<file path="src/rtl/alu_pkg.sv">
`default_nettype none
// +----------------------------------------------------------------------+
// | Module      : alu_pkg                                                |
// | Description : Shared operation, flag and state types for the ALU.    |
// | Revision    : 1.0 - initial sequential ALU release                   |
// +----------------------------------------------------------------------+
package alu_pkg;

  // Operation encodings: the first eight match the original combinational
  // alu, LSR and MUL are new. Encodings 10..15 are unused.
  typedef enum logic [3:0] {
    ALU_ADD = 4'd0,
    ALU_OR  = 4'd1,
    ALU_AND = 4'd2,
    ALU_XOR = 4'd3,
    ALU_NOT = 4'd4,
    ALU_NEG = 4'd5,
    ALU_ASR = 4'd6,
    ALU_LSL = 4'd7,
    ALU_LSR = 4'd8,
    ALU_MUL = 4'd9
  } alu_operation_e;

  // Status flags, z in the MSB down to v in the LSB.
  typedef struct packed {
    logic z;
    logic n;
    logic c;
    logic v;
  } alu_flags_t;

  typedef enum logic [1:0] {
    IDLE = 2'd0,
    BUSY = 2'd1,
    DONE = 2'd2
  } alu_seq_state_e;

  // Shifts iterate one bit per cycle in the sequencer.
  function automatic logic is_shift(alu_operation_e op);
    return (op == ALU_LSL) || (op == ALU_LSR) || (op == ALU_ASR);
  endfunction

  function automatic alu_flags_t mk_flags(logic z, logic n, logic c, logic v);
    alu_flags_t f;
    f.z = z;
    f.n = n;
    f.c = c;
    f.v = v;
    return f;
  endfunction

endpackage
`default_nettype wire

</file>
<file path="src/rtl/alu.sv">
`default_nettype none
// +----------------------------------------------------------------------+
// | Module      : alu                                                    |
// | Description : Single-cycle ALU datapath (ADD/OR/AND/XOR/NOT/NEG)     |
// |               with status flags. Iterative ops return zero here.     |
// | Revision    : 1.0 - initial sequential ALU release                   |
// +----------------------------------------------------------------------+
module alu
  import alu_pkg::*;
#(
  parameter int Width = 8
) (
  input  logic [Width-1:0] a,
  input  logic [Width-1:0] b,
  input  alu_operation_e   op,
  output logic [Width-1:0] result,
  output alu_flags_t       flags
);

  localparam logic [Width-1:0] MinNeg = {1'b1, {(Width-1){1'b0}}};

  logic [Width:0]   w_sum;
  logic [Width-1:0] w_neg;
  logic             w_c;
  logic             w_v;
  logic             w_known;

  // Result and flag generation for the single-cycle operations.
  always_comb begin
    w_sum   = {1'b0, a} + {1'b0, b};
    w_neg   = '0 - a;
    result  = '0;
    w_c     = 1'b0;
    w_v     = 1'b0;
    w_known = 1'b1;
    case (op)
      ALU_ADD: begin
        result = w_sum[Width-1:0];
        w_c    = w_sum[Width];
        w_v    = (a[Width-1] == b[Width-1]) && (w_sum[Width-1] != a[Width-1]);
      end
      ALU_OR:  result = a | b;
      ALU_AND: result = a & b;
      ALU_XOR: result = a ^ b;
      ALU_NOT: result = ~a;
      ALU_NEG: begin
        result = w_neg;
        w_c    = (a != '0);
        w_v    = (a == MinNeg);
      end
      // Shifts, MUL and unknown encodings: zero result, all flags clear.
      default: w_known = 1'b0;
    endcase
    flags = mk_flags(w_known && (result == '0), w_known && result[Width-1], w_c, w_v);
  end

endmodule
`default_nettype wire

</file>
<file path="src/rtl/alu_seq.sv">
`default_nettype none
// +----------------------------------------------------------------------+
// | Module      : alu_seq                                                |
// | Description : Sequential ALU with valid/ready handshakes, registered |
// |               result/flags, bit-serial shifts and shift-add multiply.|
// | Revision    : 1.0 - initial sequential ALU release                   |
// +----------------------------------------------------------------------+
module alu_seq
  import alu_pkg::*;
#(
  parameter int Width = 8
) (
  input  logic             clk,
  input  logic             rst_n,
  input  logic             in_valid,
  output logic             in_ready,
  input  logic [Width-1:0] in_a,
  input  logic [Width-1:0] in_b,
  input  alu_operation_e   in_op,
  output logic             out_valid,
  input  logic             out_ready,
  output logic [Width-1:0] out_result,
  output alu_flags_t       out_flags
);

  localparam int AmtWidth = $clog2(Width) + 1;

  alu_seq_state_e   state_q, state_d;
  alu_operation_e   op_q, op_d;
  logic [Width-1:0] mcand_q, mcand_d;   // MUL multiplicand
  logic [Width-1:0] hi_q, hi_d;         // MUL upper partial product
  logic [Width-1:0] lo_q, lo_d;         // shift value / MUL lower half
  logic [AmtWidth-1:0] cnt_q, cnt_d;
  logic [Width-1:0] result_q, result_d;
  alu_flags_t       flags_q, flags_d;

  logic [Width-1:0]    w_alu_result;
  alu_flags_t          w_alu_flags;
  logic [AmtWidth-1:0] w_amt;
  logic [Width-1:0]    w_shift_val;
  logic                w_shift_c;
  logic [Width:0]      w_mul_sum;
  logic [Width-1:0]    w_mul_hi;
  logic [Width-1:0]    w_mul_lo;
  logic [Width-1:0]    w_fin_res;
  logic                w_fin_c;
  logic                w_fin_v;

  // Single-cycle ops are evaluated straight from the inputs and captured
  // at acceptance.
  alu #(.Width(Width)) u_alu (
    .a      (in_a),
    .b      (in_b),
    .op     (in_op),
    .result (w_alu_result),
    .flags  (w_alu_flags)
  );

  // Shift amount saturates at Width: every larger amount gives the same result.
  always_comb begin
    if (in_b >= Width'(Width)) w_amt = AmtWidth'(Width);
    else                       w_amt = in_b[AmtWidth-1:0];
  end

  // One iteration step of the active shift or multiply, plus final flags.
  always_comb begin
    w_shift_val = lo_q;
    w_shift_c   = 1'b0;
    case (op_q)
      ALU_LSL: begin
        w_shift_val = {lo_q[Width-2:0], 1'b0};
        w_shift_c   = lo_q[Width-1];
      end
      ALU_LSR: begin
        w_shift_val = {1'b0, lo_q[Width-1:1]};
        w_shift_c   = lo_q[0];
      end
      ALU_ASR: begin
        w_shift_val = {lo_q[Width-1], lo_q[Width-1:1]};
        w_shift_c   = lo_q[0];
      end
      default: ;
    endcase
    // Right-shifting shift-add: multiplier bits leave lo_q from the bottom
    // while product bits enter from the top.
    w_mul_sum = {1'b0, hi_q} + (lo_q[0] ? {1'b0, mcand_q} : '0);
    w_mul_hi  = w_mul_sum[Width:1];
    w_mul_lo  = {w_mul_sum[0], lo_q[Width-1:1]};
    if (op_q == ALU_MUL) begin
      w_fin_res = w_mul_lo;
      w_fin_c   = (w_mul_hi != '0);
      w_fin_v   = w_fin_c;
    end else begin
      w_fin_res = w_shift_val;
      w_fin_c   = w_shift_c;
      w_fin_v   = 1'b0;
    end
  end

  // Next-state and datapath control for IDLE/BUSY/DONE.
  always_comb begin
    state_d  = state_q;
    op_d     = op_q;
    mcand_d  = mcand_q;
    hi_d     = hi_q;
    lo_d     = lo_q;
    cnt_d    = cnt_q;
    result_d = result_q;
    flags_d  = flags_q;
    case (state_q)
      IDLE: begin
        if (in_valid) begin
          op_d = in_op;
          if (in_op == ALU_MUL) begin
            mcand_d = in_a;
            lo_d    = in_b;
            hi_d    = '0;
            cnt_d   = AmtWidth'(Width);
            state_d = BUSY;
          end else if (is_shift(in_op)) begin
            lo_d  = in_a;
            cnt_d = w_amt;
            if (w_amt == '0) begin
              // Zero-amount shift passes A through; nothing shifted out.
              result_d = in_a;
              flags_d  = mk_flags(in_a == '0, in_a[Width-1], 1'b0, 1'b0);
              state_d  = DONE;
            end else begin
              state_d = BUSY;
            end
          end else begin
            result_d = w_alu_result;
            flags_d  = w_alu_flags;
            state_d  = DONE;
          end
        end
      end
      BUSY: begin
        cnt_d = cnt_q - 1'b1;
        if (op_q == ALU_MUL) begin
          hi_d = w_mul_hi;
          lo_d = w_mul_lo;
        end else begin
          lo_d = w_shift_val;
        end
        if (cnt_q == AmtWidth'(1)) begin
          result_d = w_fin_res;
          flags_d  = mk_flags(w_fin_res == '0, w_fin_res[Width-1], w_fin_c, w_fin_v);
          state_d  = DONE;
        end
      end
      DONE: begin
        if (out_ready) state_d = IDLE;
      end
      default: state_d = IDLE;
    endcase
  end

  // State and datapath registers.
  always_ff @(posedge clk or negedge rst_n) begin
    if (!rst_n) begin
      state_q  <= IDLE;
      op_q     <= ALU_ADD;
      mcand_q  <= '0;
      hi_q     <= '0;
      lo_q     <= '0;
      cnt_q    <= '0;
      result_q <= '0;
      flags_q  <= '0;
    end else begin
      state_q  <= state_d;
      op_q     <= op_d;
      mcand_q  <= mcand_d;
      hi_q     <= hi_d;
      lo_q     <= lo_d;
      cnt_q    <= cnt_d;
      result_q <= result_d;
      flags_q  <= flags_d;
    end
  end

  assign in_ready   = (state_q == IDLE);
  assign out_valid  = (state_q == DONE);
  assign out_result = result_q;
  assign out_flags  = flags_q;

endmodule
`default_nettype wire

</file>
<file path="config.mk">
export PLATFORM = ihp-sg13g2
export DESIGN_NAME = alu_seq
export DESIGN_NICKNAME = d
export VERILOG_FILES = /design/src/rtl/alu_pkg.sv /design/src/rtl/alu.sv /design/src/rtl/alu_seq.sv
export SDC_FILE = /design/constraint.sdc
export NUM_CORES = 1
export LEC_CHECK = 0
export ABC_AREA = 1
export BUFFER_PORTS_ARGS = -buffer_cell sg13g2_buf_4
export CORE_MARGIN = 24
export CORE_UTILIZATION = 50
export CTS_CLUSTER_DIAMETER = 50
export DETAILED_ROUTE_END_ITERATION = 10
export GPL_TIMING_DRIVEN = 0
export PLACE_DENSITY = 0.71
export SYNTH_ARGS = -nofsm -noshare
export SYNTH_HDL_FRONTEND = slang
export SYNTH_SLANG_ARGS = --single-unit
</file>
<file path="constraint.sdc">
create_clock -name clk -period 1.95 [get_ports clk]
set_clock_uncertainty 0.1 [all_clocks]
set_input_delay 0.4875 -clock clk [delete_from_list [all_inputs] [get_ports clk]]
set_output_delay 0.4875 -clock clk [all_outputs]
set_load 0.01 [all_outputs]
</file>
# After elaboration in Yosys (flattened, before gate mapping)
# Index checks and enable logic that the tools add are counted.
word_totals:
  regBits: 46
  out_inout_bits: 14
classes:
  n_addsub: 4
  magnitude_cmp: 1
  eq_ne: 27
  n_mux: 42
  n_bitwise: 4
  n_reduce_logical: 22
ops:
  columns: ["operator", "n"]
  rows:
  - ["two-way mux 8 bit", 13]
  - ["one-hot mux 8 bit (2 select lines)", 3]
  - ["one-hot mux 8 bit (6 select lines)", 1]
  - ["two-way mux 4 bit", 9]
  - ["== test 4 x 3 -> 1 bit (second input constant)", 6]
  - ["logical NOT 8 bit", 3]
  - ["one-hot mux 8 bit (3 select lines)", 1]
  - ["adder 8 x 8 -> 9 bit", 2]
  - ["== test 4 bit (second input constant)", 4]
  - ["one-hot mux 4 bit (2 select lines)", 2]
  - ["nonzero test 8 bit", 2]
  - ["two-way mux 2 bit", 6]
  - ["AND reduction 3 bit", 3]
  - ["AND 8 bit", 1]
  - ["== test 4 x 1 -> 1 bit (second input constant)", 2]
  - ["== test 4 x 2 -> 1 bit (second input constant)", 2]
  - ["== test 8 bit (second input constant)", 1]
  - ["greater-or-equal comparator 8 x 4 -> 1 bit (second input constant)", 1]
  - ["logical NOT 4 bit", 2]
  - ["!= test 2 bit (second input constant)", 4]
  - ["NOT 8 bit", 1]
  - ["OR 8 bit", 1]
  - ["subtractor 1 x 8 -> 8 bit (first input constant)", 1]
  - ["XOR 8 bit", 1]
  - ["other kinds (20)", 28]

# Longest topological paths before layout
# Gate-level depths: netlist of the first run.
depth:
  depth_word: 8
  depth_mapped: 19

# By module
# From an unflattened synthesis of the first run, not the netlist that was laid out.
hier_totals:
  hier_cells: 556
  hier_area_um2: 6590.9
by_module_without_submodules:
  columns: ["module", "n_inst", "cells_per_inst", "area_per_inst_um2"]
  rows:
  - ["alu_seq", 1, 387, 5144.9]
  - ["alu", 1, 169, 1446.0]

# Worst setup path after synthesis of the first run
# No wires, ideal clock.
synth_path:
  kind: "input-to-reg"
  start: "input in_a[0]"
  end: "register flags_q, in the netlist out_flags[3]"
  setup_time_ps: 121
  arrival_time_ps: 1514
  t_required_ps: 1729
  slack_ps: 215
  cell_stages: 19
  path_buffers: 1
  path_cell_list: "buf_16 -> nand2_1 -> inv_2 -> a21oi_2 -> nand2_1 -> nand3_1 -> nand2_2 -> nand2_2 -> nand2_2 -> nand2_2 -> nand2_1 -> nand2_2 -> nand3_1 -> nand2_1 -> nor2_1 -> nand3_1 -> nand2_1 -> nand2_2 -> a21oi_2"
synth_between:
  elab_chain_cells: 8
  elab_cells_between_ends: 15
  classes_between: "add/sub: 2; mux: 6; bitwise: 4; reduce/logical: 3"
synth_lines:
  columns: ["element", "line_no", "rtl"]
  rows:
  - ["start, declared", "alu_seq.sv:17", "input logic [Width-1:0] in_a,"]
  - ["subtractor 1 x 8 -> 8 bit, or another cell as far along", "alu.sv:31", "w_neg = '0 - a;"]
  - ["one-hot mux 8 bit (6 select lines)", "alu.sv:36", "case (op)"]
  - ["logical NOT 8 bit", "alu.sv:54", "flags = mk_flags(w_known && (result == '0), w_known && result[Width-1], w_c, w_v);"]
  - ["logical AND 1 bit", "alu.sv:54", null]
  - ["two-way mux 4 bit (*)", "alu_seq.sv:120", "end else if (is_shift(in_op)) begin"]
  - ["two-way mux 4 bit (*)", "alu_seq.sv:114", "if (in_op == ALU_MUL) begin"]
  - ["two-way mux 4 bit (*)", "alu_seq.sv:112", "if (in_valid) begin"]
  - ["one-hot mux 4 bit (2 select lines) (*)", "alu_seq.sv:110", "case (state_q)"]
  - ["end signal, assigned", "alu_seq.sv:178", "flags_q <= flags_d;"]
  - ["end, declared", "alu_seq.sv:35", "alu_flags_t flags_q, flags_d;"]
# Mark *: on every way between the ends. The rest lies on a longest branch, timed or not. The select of a mux whose other input is x is not followed.
# A chain may end at the register's enable or synchronous reset.

# Worst setup path in the final report of the first run
layout_path:
  start: "register state_q[0]"
  end: "register flags_q, in the netlist out_flags[3]"
layout_between:
  elab_chain_cells: 3
  elab_cells_between_ends: 9
  classes_between: "eq/ne: 5; mux: 1; reduce/logical: 3"
layout_lines:
  columns: ["element", "line_no", "rtl"]
  rows:
  - ["start, declared", "alu_seq.sv:28", "alu_seq_state_e state_q, state_d;"]
  - ["start signal, assigned", "alu_seq.sv:171", "state_q <= state_d;"]
  - ["== test 2 x 1 -> 1 bit / logical NOT 2 bit (equally long branches)", "alu_seq.sv:110", null]
  - ["!= test 2 bit (no source line), or another cell as far along", null, null]
  - ["AND reduction 5 bit (no source line)", null, null]
# Parallel ways exist; a longest one is shown, timed or not.

==> run_results.csv, run 1 <==
group,metric,value,unit
detailed_routing,wl,14.6,mm
pwr,p_comb_frac,0.413,
synthesis,synthTopCellsByArea,"dfrbpq_1 35%, nand2_1 9.2%, nor2_1 8.4%",
detailed_routing,via_per_inst,6.47,
pwr,p_int,2.75,mW
floorplanning,fp.dieW,161,um
setup_path,setup.worst_path.end_class,"flip-flop",
placement,dp.cells,585,
clock_tree,cts_sinks,45,
setup_path,cp.required,1.96,ns
run,cap_violations,0,
final_layout,layout_common_cells,"81 x nand2_1, 71 x nor2_1, 69 x inv_1",
clock_tree,cts_root_buffer,"buf_4",
clock_tree,cts_tree,"done",
clock_tree,postCtsSetupRepairBufs,0,
pwr,switchingPower,1.45,mW
synthesis,yosys_warnings,1,
pwr,swShare,0.344,
global_routing,grt_first_pass_wirelength,23.3,mm
setup_path,critPathLaunchType,"flip-flop",
sta,timing.hold.ws,0.196,ns
floorplanning,initial_core_util,0.515,
sta,fin_crit,1.85,ns
pwr,vdd_drop_max,0.00586,V
detailed_routing,drt_iter0_drc,267,
floorplanning,fp-row-count,29,
sta,setup_viol,0,
outcome,status,"complete, no violations",
pwr,pwr-share-clk,0.092,
global_routing,grt_max_degree,9,
final_layout,antenna_cells,0,
floorplanning,die_area,25900,um2
synthesis,yosysTopAreaCell,"dfrbpq_1",
detailed_routing,wl_per_cell,24.5,um
setup_path,worst-path-max-fanout,8,
final_layout,synthToLayoutAreaGrowth,12.9,%
clock_tree,cts_buffer_depth,2,
pwr,powerDensity,585,nW/um2
final_layout,fin_nets,620,
global_routing,grt_pass1_vias,3744,
synthesis,syn_area_per_cell,12.0,um2
synthesis,synthCells,532,
floorplanning,num_tap_cells,0,
setup_path,rrSetupSlack,0.10,ns
final_layout,layout.cells.non_filler,597,
sta,drv_fanout,0,
sta,setup_ws,0.103,ns
sta,setup-tns-final,0,ns
clock_tree,cts-hold-fix-buffers,0,
final_layout,seqCellArea,2200,um2
pwr,p_seq_frac,0.495,
clock_tree,clkLatencyLatePin,0.23,ns
global_routing,antenna_found_initial,0,
synthesis,synth-seq-area-share,0.346,
detailed_routing,via_count,3864,
floorplanning,io_pins,38,
final_layout,drive_above_1_share,0.159,
synthesis,synth_cell_types,31,
floorplanning,core-area,12400,um2
clock_tree,cts_buffers,9,
final_layout,nFillCells,728,
clock_tree,htreeDepth,3,
synthesis,netlist_area,6360,um2
detailed_routing,dr.pass1.iters,4,
detailed_routing,drc,0,
placement,numPortBuffers,34,
synthesis,ys_ff_latch,45,
global_routing,gr-usage-all-layers,0.0785,
hold_path,worst_hold_path_type,"reg -> reg",
floorplanning,die_h,161,um
final_layout,post-route-util,0.581,
sta,rsz0062_at_grt,"yes",
sta,drv_slew,0,
setup_path,crit_type,"reg -> reg",
synthesis,synth_fp_nets,556,
placement,dpl.hpwl,12.1,mm
final_layout,multi_input_area,3570,um2
placement,gp_congestion,0.498,
sta,achievable-frequency,0.541,GHz
placement,pre_cts_ws,-0.397,ns
final_layout,final_common_cell,"nand2_1",
sta,finalCritPeriodShare,0.947,
global_routing,grt_overflow_total,0,
sta,final-hold-violation-count,0,
sta,worst_pin_slew,0.389,ns
sta,max_slew_margin,0.845,
clock_tree,clkTransAtPathRegs,0.05,ns
detailed_routing,drtAntennaViolNets,0,
pwr,p_leak,354,nW
setup_path,cp.arrival,1.86,ns
synthesis,synth_top_area_share,0.346,
-- state kept, by name (all words and copies together), names as in the netlist --
register,flops
state_q,2
hi_q,8
cnt_q,4
mcand_q,8
op_q,4
lo_q,8
out_result,8
out_flags,3
-- through the flow --
stage               area, um2  total power, mW
finish                   7180             4.20
global route             7180             4.49
CTS                      7150             4.18
detailed placement       6990             3.79
global placement         6860             3.69
floorplan                6360             3.17
-- cell families after synthesis --
logic type / Yosys count / share of synthesized area
and+or+nand+nor: 256 / 0.334
buffers and inverters: 91 / 0.0955
AOI/OAI and AO/OA: 133 / 0.208
DFF: 45 / 0.346
xor gates and xnor gates: 7 / 0.0160
-- power groups by stage --
stage	combinational (mW)	sequential, mW	clock [mW]
after floorplan	1.13	2.04	0
after global placement	1.61	2.08	0
after detailed placement	1.69	2.09	0
after CTS	1.70	2.08	0.398
after global routing	1.93	2.12	0.437
final	1.74	2.08	0.385
-- cells in the mapped netlist --
| cell | n |
|---|---|
| nor3_2 | 2 |
| nand2_2 | 13 |
| buf_4 | 1 |
| inv_1 | 67 |
| nand3_1 | 36 |
| a21oi_2 | 4 |
| and3_1 | 2 |
| nand2_1 | 81 |
| nor2b_1 | 7 |
| xor2_1 | 2 |
| nor3_1 | 13 |
| buf_2 | 4 |
| buf_16 | 1 |
| and2_1 | 4 |
| xnor2_1 | 5 |
| buf_8 | 1 |
| nand2b_1 | 6 |
| nand3b_1 | 2 |
| nor2_1 | 74 |
| nor4_1 | 5 |
| inv_2 | 7 |
| a22oi_1 | 15 |
| o21ai_1 | 56 |
| nand2b_2 | 1 |
| a21o_1 | 8 |
| dfrbpq_1 | 45 |
| nand4_1 | 2 |
| buf_1 | 10 |
| nor2_2 | 8 |
| a21oi_1 | 43 |
| a221oi_1 | 7 |
-- final timing paths --
check	startpoint	end	cells after the start
setup / recovery	state_q[0]	out_flags[3]	8
hold / removal	op_q[3]	op_q[3]	2
setup reg to reg	state_q[0]	out_flags[3]	8
hold reg to reg	op_q[3]	op_q[3]	2
max in group asynchronous	rst_n	out_result[6]	4
min in group asynchronous	rst_n	hi_q[7]	2
-- final cells by class --
class / count / share of cell area
plain buffers: 17 / 0.0275
clock buffers: 9 / 0.0182
clock inverters: 3 / 0.00227
inverters: 74 / 0.0581
multi-input cells: 396 / 0.497
flip-flops and latches: 45 / 0.307
repair buffers: 53 / 0.0899
-- per-layer routing --
| metal | up-vias | routed length, um | GRT usage |
|---|---|---|---|
| Metal1 | 1932 | - | - |
| Metal4 | 0 | 908 | 0.00122 |
| Metal3 | 170 | 6500 | 0.122 |
| Metal5 | - | 0 | 0 |
| Metal2 | 1762 | 7240 | 0.200 |
-- what timing repair did --
| action | 4_1_cts | 5_1_grt |
|---|---|---|
| pin swaps | 0 | 2 |
| endpoints found under the setup margin | 7 | 22 |
| gates resized for setup | 2 | 10 |
| gates cloned | 0 | 0 |
-- worst max-delay path, stage by stage, from the launching register on --
cell and delay, ns:
dfrbpq_1 0.26, inv_1 0.06, nor2_1 0.27, inv_1 0.28
a21oi_1 0.12, nand2_1 0.14, nor4_1 0.23, a21oi_1 0.17
a21oi_2 0.09
Power figures use the tool's default switching activity.
==> run 2, diff against run 1 <==
Settings changed: MAX_ROUTING_LAYER set to Metal4.
==> run 2 against run 1 <==
Effect of this change:
- register-to-register slack improved by 0.02 ns
- flip-flop and latch count unchanged
- utilization grew 0.059 points
- power rose by 0.15%
- setup slack better by 0.011 ns
- routed wire length is 0.13% higher
==> run_results.csv, run 2 (synthesized netlist as in run 1, its figures left out) <==
group,metric,value,unit
sta,drv_slew,0,
global_routing,gr-usage-all-layers,0.109,
floorplanning,core-area,12400,um2
run,cap_violations,0,
outcome,status,"complete, no violations",
sta,final-hold-violation-count,0,
sta,timing.hold.ws,0.197,ns
pwr,swShare,0.344,
detailed_routing,via_count,3869,
clock_tree,htreeDepth,3,
pwr,p_int,2.76,mW
detailed_routing,dr_wl_metal3,6.45,mm
clock_tree,cts_tree,"done",
clock_tree,clkTransAtPathRegs,0.05,ns
hold_path,hold_path.startpoint,"op_q[3]",
pwr,vdd_drop_max,0.00584,V
detailed_routing,drc,0,
floorplanning,fp-row-count,29,
sta,fin_crit,1.84,ns
setup_path,worstReg2RegEnd,"out_flags[3]",
floorplanning,fp.dieW,161,um
detailed_routing,via_per_inst,6.47,
setup_path,cp.required,1.96,ns
detailed_routing,drt_iter0_drc,264,
final_layout,fin_nets,621,
global_routing,grt_first_pass_wirelength,23.4,mm
detailed_routing,dr.pass1.iters,5,
floorplanning,initial_core_util,0.515,
hold_path,holdPathEnd,"op_q[3]",
final_layout,multi_input_area,3570,um2
hold_path,min_delay_path_depth,2,
clock_tree,cts_buffers,9,
detailed_routing,wl_per_cell,24.5,um
floorplanning,num_tap_cells,0,
placement,dpl.hpwl,12.1,mm
detailed_routing,drtAntennaViolNets,0,
sta,worst_pin_slew,0.349,ns
final_layout,antenna_cells,0,
setup_path,critPathLaunchType,"primary input",
final_layout,drive_above_1_share,0.159,
setup_path,worst-path-max-fanout,8,
final_layout,seqCellArea,2200,um2
setup_path,timing.rr.start,"state_q[0]",
clock_tree,cts_root_buffer,"buf_4",
floorplanning,io_pins,38,
global_routing,grt_pass1_vias,3765,
sta,rsz0062_at_grt,"yes",
setup_path,rrSetupSlack,0.12,ns
sta,finalCritPeriodShare,0.942,
floorplanning,die_area,25900,um2
pwr,switchingPower,1.45,mW
global_routing,grt_overflow_total,0,
pwr,powerDensity,585,nW/um2
global_routing,antenna_found_initial,0,
pwr,p_leak,353,nW
sta,achievable-frequency,0.545,GHz
final_layout,nFillCells,729,
setup_path,cp.arrival,1.84,ns
clock_tree,cts-hold-fix-buffers,0,
clock_tree,cts_sinks,45,
detailed_routing,wl,14.7,mm
hold_path,worst_hold_path_type,"reg -> reg",
global_routing,grt_max_degree,9,
sta,setup_viol,0,
placement,gp_congestion,0.614,
clock_tree,cts_buffer_depth,2,
pwr,pwr-share-clk,0.092,
setup_path,crit_type,"in -> reg",
pwr,p_seq_frac,0.494,
pwr,p_total,4.21,mW
sta,drv_fanout,0,
detailed_routing,drt-metal2-wl,7.28,mm
setup_path,reg2regPathDepth,8,
placement,numPortBuffers,34,
floorplanning,die_h,161,um
setup_path,setup.worst_path.end_class,"flip-flop",
pwr,p_comb_frac,0.414,
detailed_routing,wl_metal4,938,um
sta,setup-tns-final,0,ns
final_layout,synthToLayoutAreaGrowth,13.0,%
clock_tree,clkLatencyLatePin,0.23,ns
sta,max_slew_margin,0.861,
final_layout,layout_common_cells,"81 x nand2_1, 71 x nor2_1, 69 x inv_1",
final_layout,final_common_cell,"nand2_1",
==> run 2: cell types whose count changed in the layout (fill, tap and decap cells not counted), sizes merged <==
cell and change:
buf +1
==> run 2: power groups by stage <==
stage	registers, mW	clock network (mW)	logic [mW]
4_1_cts	2.08	0.398	1.70
3_5_place_dp	2.09	0	1.69
6_report	2.08	0.387	1.74
3_3_place_gp	2.08	0	1.61
5_1_grt	2.12	0.436	1.94
2_1_floorplan	2.04	0	1.13
==> run 2: how the worst max path moves through the flow <==
stage | end | start | slack (ns) | cells past startpoint
floorplan | out_flags[3] | in_a[0] | 0.22 | 19
finish | out_result[0] | in_op[0] | 0.11 | 14
global route | out_flags[1] | lo_q[0] | -0.01 | 15
CTS | out_result[0] | in_op[2] | 0.004 | 15
detailed placement | out_result[2] | in_op[2] | -0.40 | 14
global placement | out_flags[3] | in_op[2] | -0.06 | 18
==> run 2: per-stage QoR <==
stage / util / cells / instance area [um2] / worst slack, ns
after floorplan: - / 532 / 6360 / 0.215
after global placement: 0.555 / 566 / 6860 / -0.0608
after detailed placement: 0.566 / 585 / 6990 / -0.397
after CTS: 0.578 / 597 / 7150 / 0.00397
after global routing: 0.581 / 598 / 7190 / -0.0121
final: 0.581 / 598 / 7190 / 0.113
==> run 2: critical path: stages <==
cell	delay [ns]
buf_4	0.08
inv_2	0.04
nor2_1	0.13
nand2_2	0.16
inv_1	0.15
a21oi_1	0.06
nand2b_1	0.11
nand2_1	0.06
buf_2	0.09
buf_2	0.13
buf_2	0.12
buf_4	0.13
nand2_1	0.06
o21ai_1	0.04
==> run 2: layer usage <==
metal   part of all wire  global-route usage
Metal4             0.064             0.00122
Metal2              0.50               0.201
Metal3              0.44               0.120
Metal5                 0                   -
==> run 2: area by class of cell <==
class,count,share of cell area
multi-input cells,396,0.496
flip-flops and latches,45,0.307
repair buffers,54,0.0909
inverters,74,0.0581
plain buffers,17,0.0275
clock buffers,9,0.0182
clock inverters,3,0.00227
==> run 2: repair_timing <==
| action | 4_1_cts | 5_1_grt |
|---|---|---|
| setup endpoints to repair | 7 | 22 |
| setup buffers | 0 | 1 |
| pin swaps | 0 | 3 |
| resized for setup | 2 | 10 |
==> run 3, diff against run 2 <==
==> constraint.sdc (replaced) <==
create_clock -name clk -period 1.95 [get_ports clk]
set_clock_uncertainty 0.1 [all_clocks]
set_input_delay 0.195 -clock clk [delete_from_list [all_inputs] [get_ports clk]]
set_output_delay 0.195 -clock clk [all_outputs]
set_load 0.01 [all_outputs]
==> run 3 against run 2 <==
Effect of this change:
- flip-flop and latch count stayed put
- design area is 0.43% lower
- clock power hardly changed
- critical endpoint is now out_flags[1]
- highest routed layer unchanged
==> run_results.csv, run 3 (synthesized netlist as in run 1, its figures left out) <==
group,metric,value,unit
outcome,status,"complete, no violations",
setup_path,critPathLaunchType,"flip-flop",
placement,numPortBuffers,34,
clock_tree,cts_buffers,9,
final_layout,final_common_cell,"nand2_1",
setup_path,cp.buffers_inverters,4,
pwr,p_int,2.75,mW
floorplanning,die_h,161,um
clock_tree,cts_tree,"done",
final_layout,nFillCells,731,
floorplanning,fp.dieW,161,um
final_layout,layout.cells.non_filler,598,
final_layout,antenna_cells,0,
hold_path,holdPathEnd,"op_q[2]",
floorplanning,fp-row-count,29,
global_routing,gr-usage-all-layers,0.109,
clock_tree,cts_sinks,45,
final_layout,fin_nets,621,
setup_path,worstReg2RegEnd,"out_flags[1]",
sta,setup_ws,0.175,ns
detailed_routing,wl,14.6,mm
hold_path,worst_hold_path_type,"in -> reg",
detailed_routing,drt_iter0_drc,279,
setup_path,timing.rr.start,"lo_q[0]",
sta,worst_pin_slew,0.361,ns
pwr,pwr-share-clk,0.092,
sta,drv_fanout,0,
global_routing,grt_pass1_vias,3760,
detailed_routing,dr_wl_metal3,6.40,mm
detailed_routing,dr.pass1.iters,5,
pwr,p_comb_frac,0.413,
pwr,swShare,0.345,
detailed_routing,via_count,3843,
setup_path,crit_family,"simple AND/OR/NAND/NOR gates",
setup_path,path_cells,"buf_8 > buf_2 > buf_1 > buf_2 > a21o_1 > nor4_1 > nand2_1 > nor2_1 > nand4_1 > a21oi_1 > nand2_1 > nand3_1 > o21ai_1",
sta,final-hold-violation-count,0,
detailed_routing,via_per_inst,6.43,
clock_tree,clkTransAtPathRegs,0.05,ns
detailed_routing,drtAntennaViolNets,0,
sta,achievable-frequency,0.563,GHz
pwr,vdd_drop_max,0.00591,V
placement,pre_cts_ws,-0.105,ns
global_routing,grt_overflow_total,0,
sta,drv_slew,0,
sta,setup_viol,0,
pwr,p_total,4.20,mW
placement,gp_congestion,0.614,
final_layout,synthToLayoutAreaGrowth,12.5,%
sta,timing.hold.ws,0.0458,ns
clock_tree,cts-hold-fix-buffers,0,
setup_path,setup.worst_path.end_class,"flip-flop",
clock_tree,clkLatencyLatePin,0.23,ns
placement,dpl.hpwl,12.1,mm
placement,dp.cells,585,
setup_path,reg2regPathDepth,13,
hold_path,min_delay_path_depth,3,
setup_path,worst-path-max-fanout,8,
floorplanning,num_tap_cells,0,
global_routing,antenna_found_initial,0,
final_layout,seqCellArea,2200,um2
setup_path,rrSetupSlack,0.18,ns
final_layout,multi_input_area,3550,um2
sta,fin_crit,1.77,ns
setup_path,max_stage_delay,0.20,ns
setup_path,cp.depth,13,
detailed_routing,wl_metal4,925,um
clock_tree,cts_root_buffer,"buf_4",
detailed_routing,drt-metal2-wl,7.26,mm
pwr,p_leak,354,nW
floorplanning,die_area,25900,um2
sta,finalCritPeriodShare,0.910,
setup_path,cpMaxStageDelayCell,"dfrbpq_1",
setup_path,cp.arrival,1.79,ns
clock_tree,cts_buffer_depth,2,
detailed_routing,wl_per_cell,24.4,um
pwr,powerDensity,586,nW/um2
setup_path,crit_type,"reg -> reg",
setup_path,cp.required,1.96,ns
floorplanning,io_pins,38,
clock_tree,htreeDepth,3,
final_layout,drive_above_1_share,0.149,
pwr,p_seq_frac,0.495,
sta,rsz0062_at_grt,"yes",
sta,max_slew_margin,0.856,
global_routing,grt_first_pass_wirelength,23.3,mm
detailed_routing,drc,0,
final_layout,layout_common_cells,"81 x nand2_1, 73 x nor2_1, 70 x inv_1",
floorplanning,initial_core_util,0.515,
hold_path,hold_path.startpoint,"in_op[2]",
global_routing,grt_max_degree,9,
floorplanning,core-area,12400,um2
pwr,switchingPower,1.45,mW
run,cap_violations,0,
run 3: cell count changes in the layout (fill, tap and decap cells not counted), moves of 2 or more:
cell    change
buf_1       +2
buf_4       -2
nor2_1      +2
nor2_2      -2
run 3: power by group through the flow:
stage	Sequential, mW	Combinational (mW)	Clock (mW)
3_5_place_dp	2.09	1.69	0
2_1_floorplan	2.04	1.13	0
3_3_place_gp	2.08	1.61	0
5_1_grt	2.12	1.93	0.436
4_1_cts	2.08	1.70	0.398
6_report	2.08	1.73	0.384
run 3: routing by layer:
layer	GRT usage	share of wire	up-vias
Metal1	-	-	1933
Metal2	0.201	0.50	1740
Metal4	0.00122	0.063	0
Metal5	-	0	-
Metal3	0.120	0.44	170
run 3: repair_timing:
action / CTS / global route
gates resized for setup: 0 / 4
endpoints found under the setup margin: 0 / 10
setup buffers: 0 / 1
run 3: per-stage QoR:
step           cell area (um2)  utilization  setup TNS (ns)
2_1_floorplan             6360            -               0
3_3_place_gp              6860        0.555               0
3_5_place_dp              6990        0.566          -0.541
4_1_cts                   7140        0.578               0
5_1_grt                   7160        0.579         -0.0110
6_report                  7160        0.579               0
run 3: worst max-delay path by stage:
stage	from	end	slack, ns
after floorplan	lo_q[0]	hi_q[7]	0.46
after global placement	state_q[0]	out_flags[3]	0.19
after detailed placement	in_op[2]	out_result[2]	-0.10
after CTS	state_q[0]	out_result[2]	0.06
after global routing	lo_q[0]	out_flags[1]	-0.01
final	lo_q[0]	out_flags[1]	0.18
run 3: worst reg2reg max path: stages, from the launching register on:
cell	delay [ns]
dfrbpq_1	0.20
buf_8	0.08
buf_2	0.10
buf_1	0.11
buf_2	0.13
a21o_1	0.14
nor4_1	0.17
nand2_1	0.08
nor2_1	0.08
nand4_1	0.12
a21oi_1	0.13
nand2_1	0.11
nand3_1	0.07
o21ai_1	0.05
run 3: final cells by class:
class,instances,share of cell area
multi-input combinational,396,0.497
sequential,45,0.308
timing repair buffer,54,0.0900
inverter,74,0.0580
buffer,17,0.0269
clock buffer,9,0.0183
clock inverter,3,0.00228
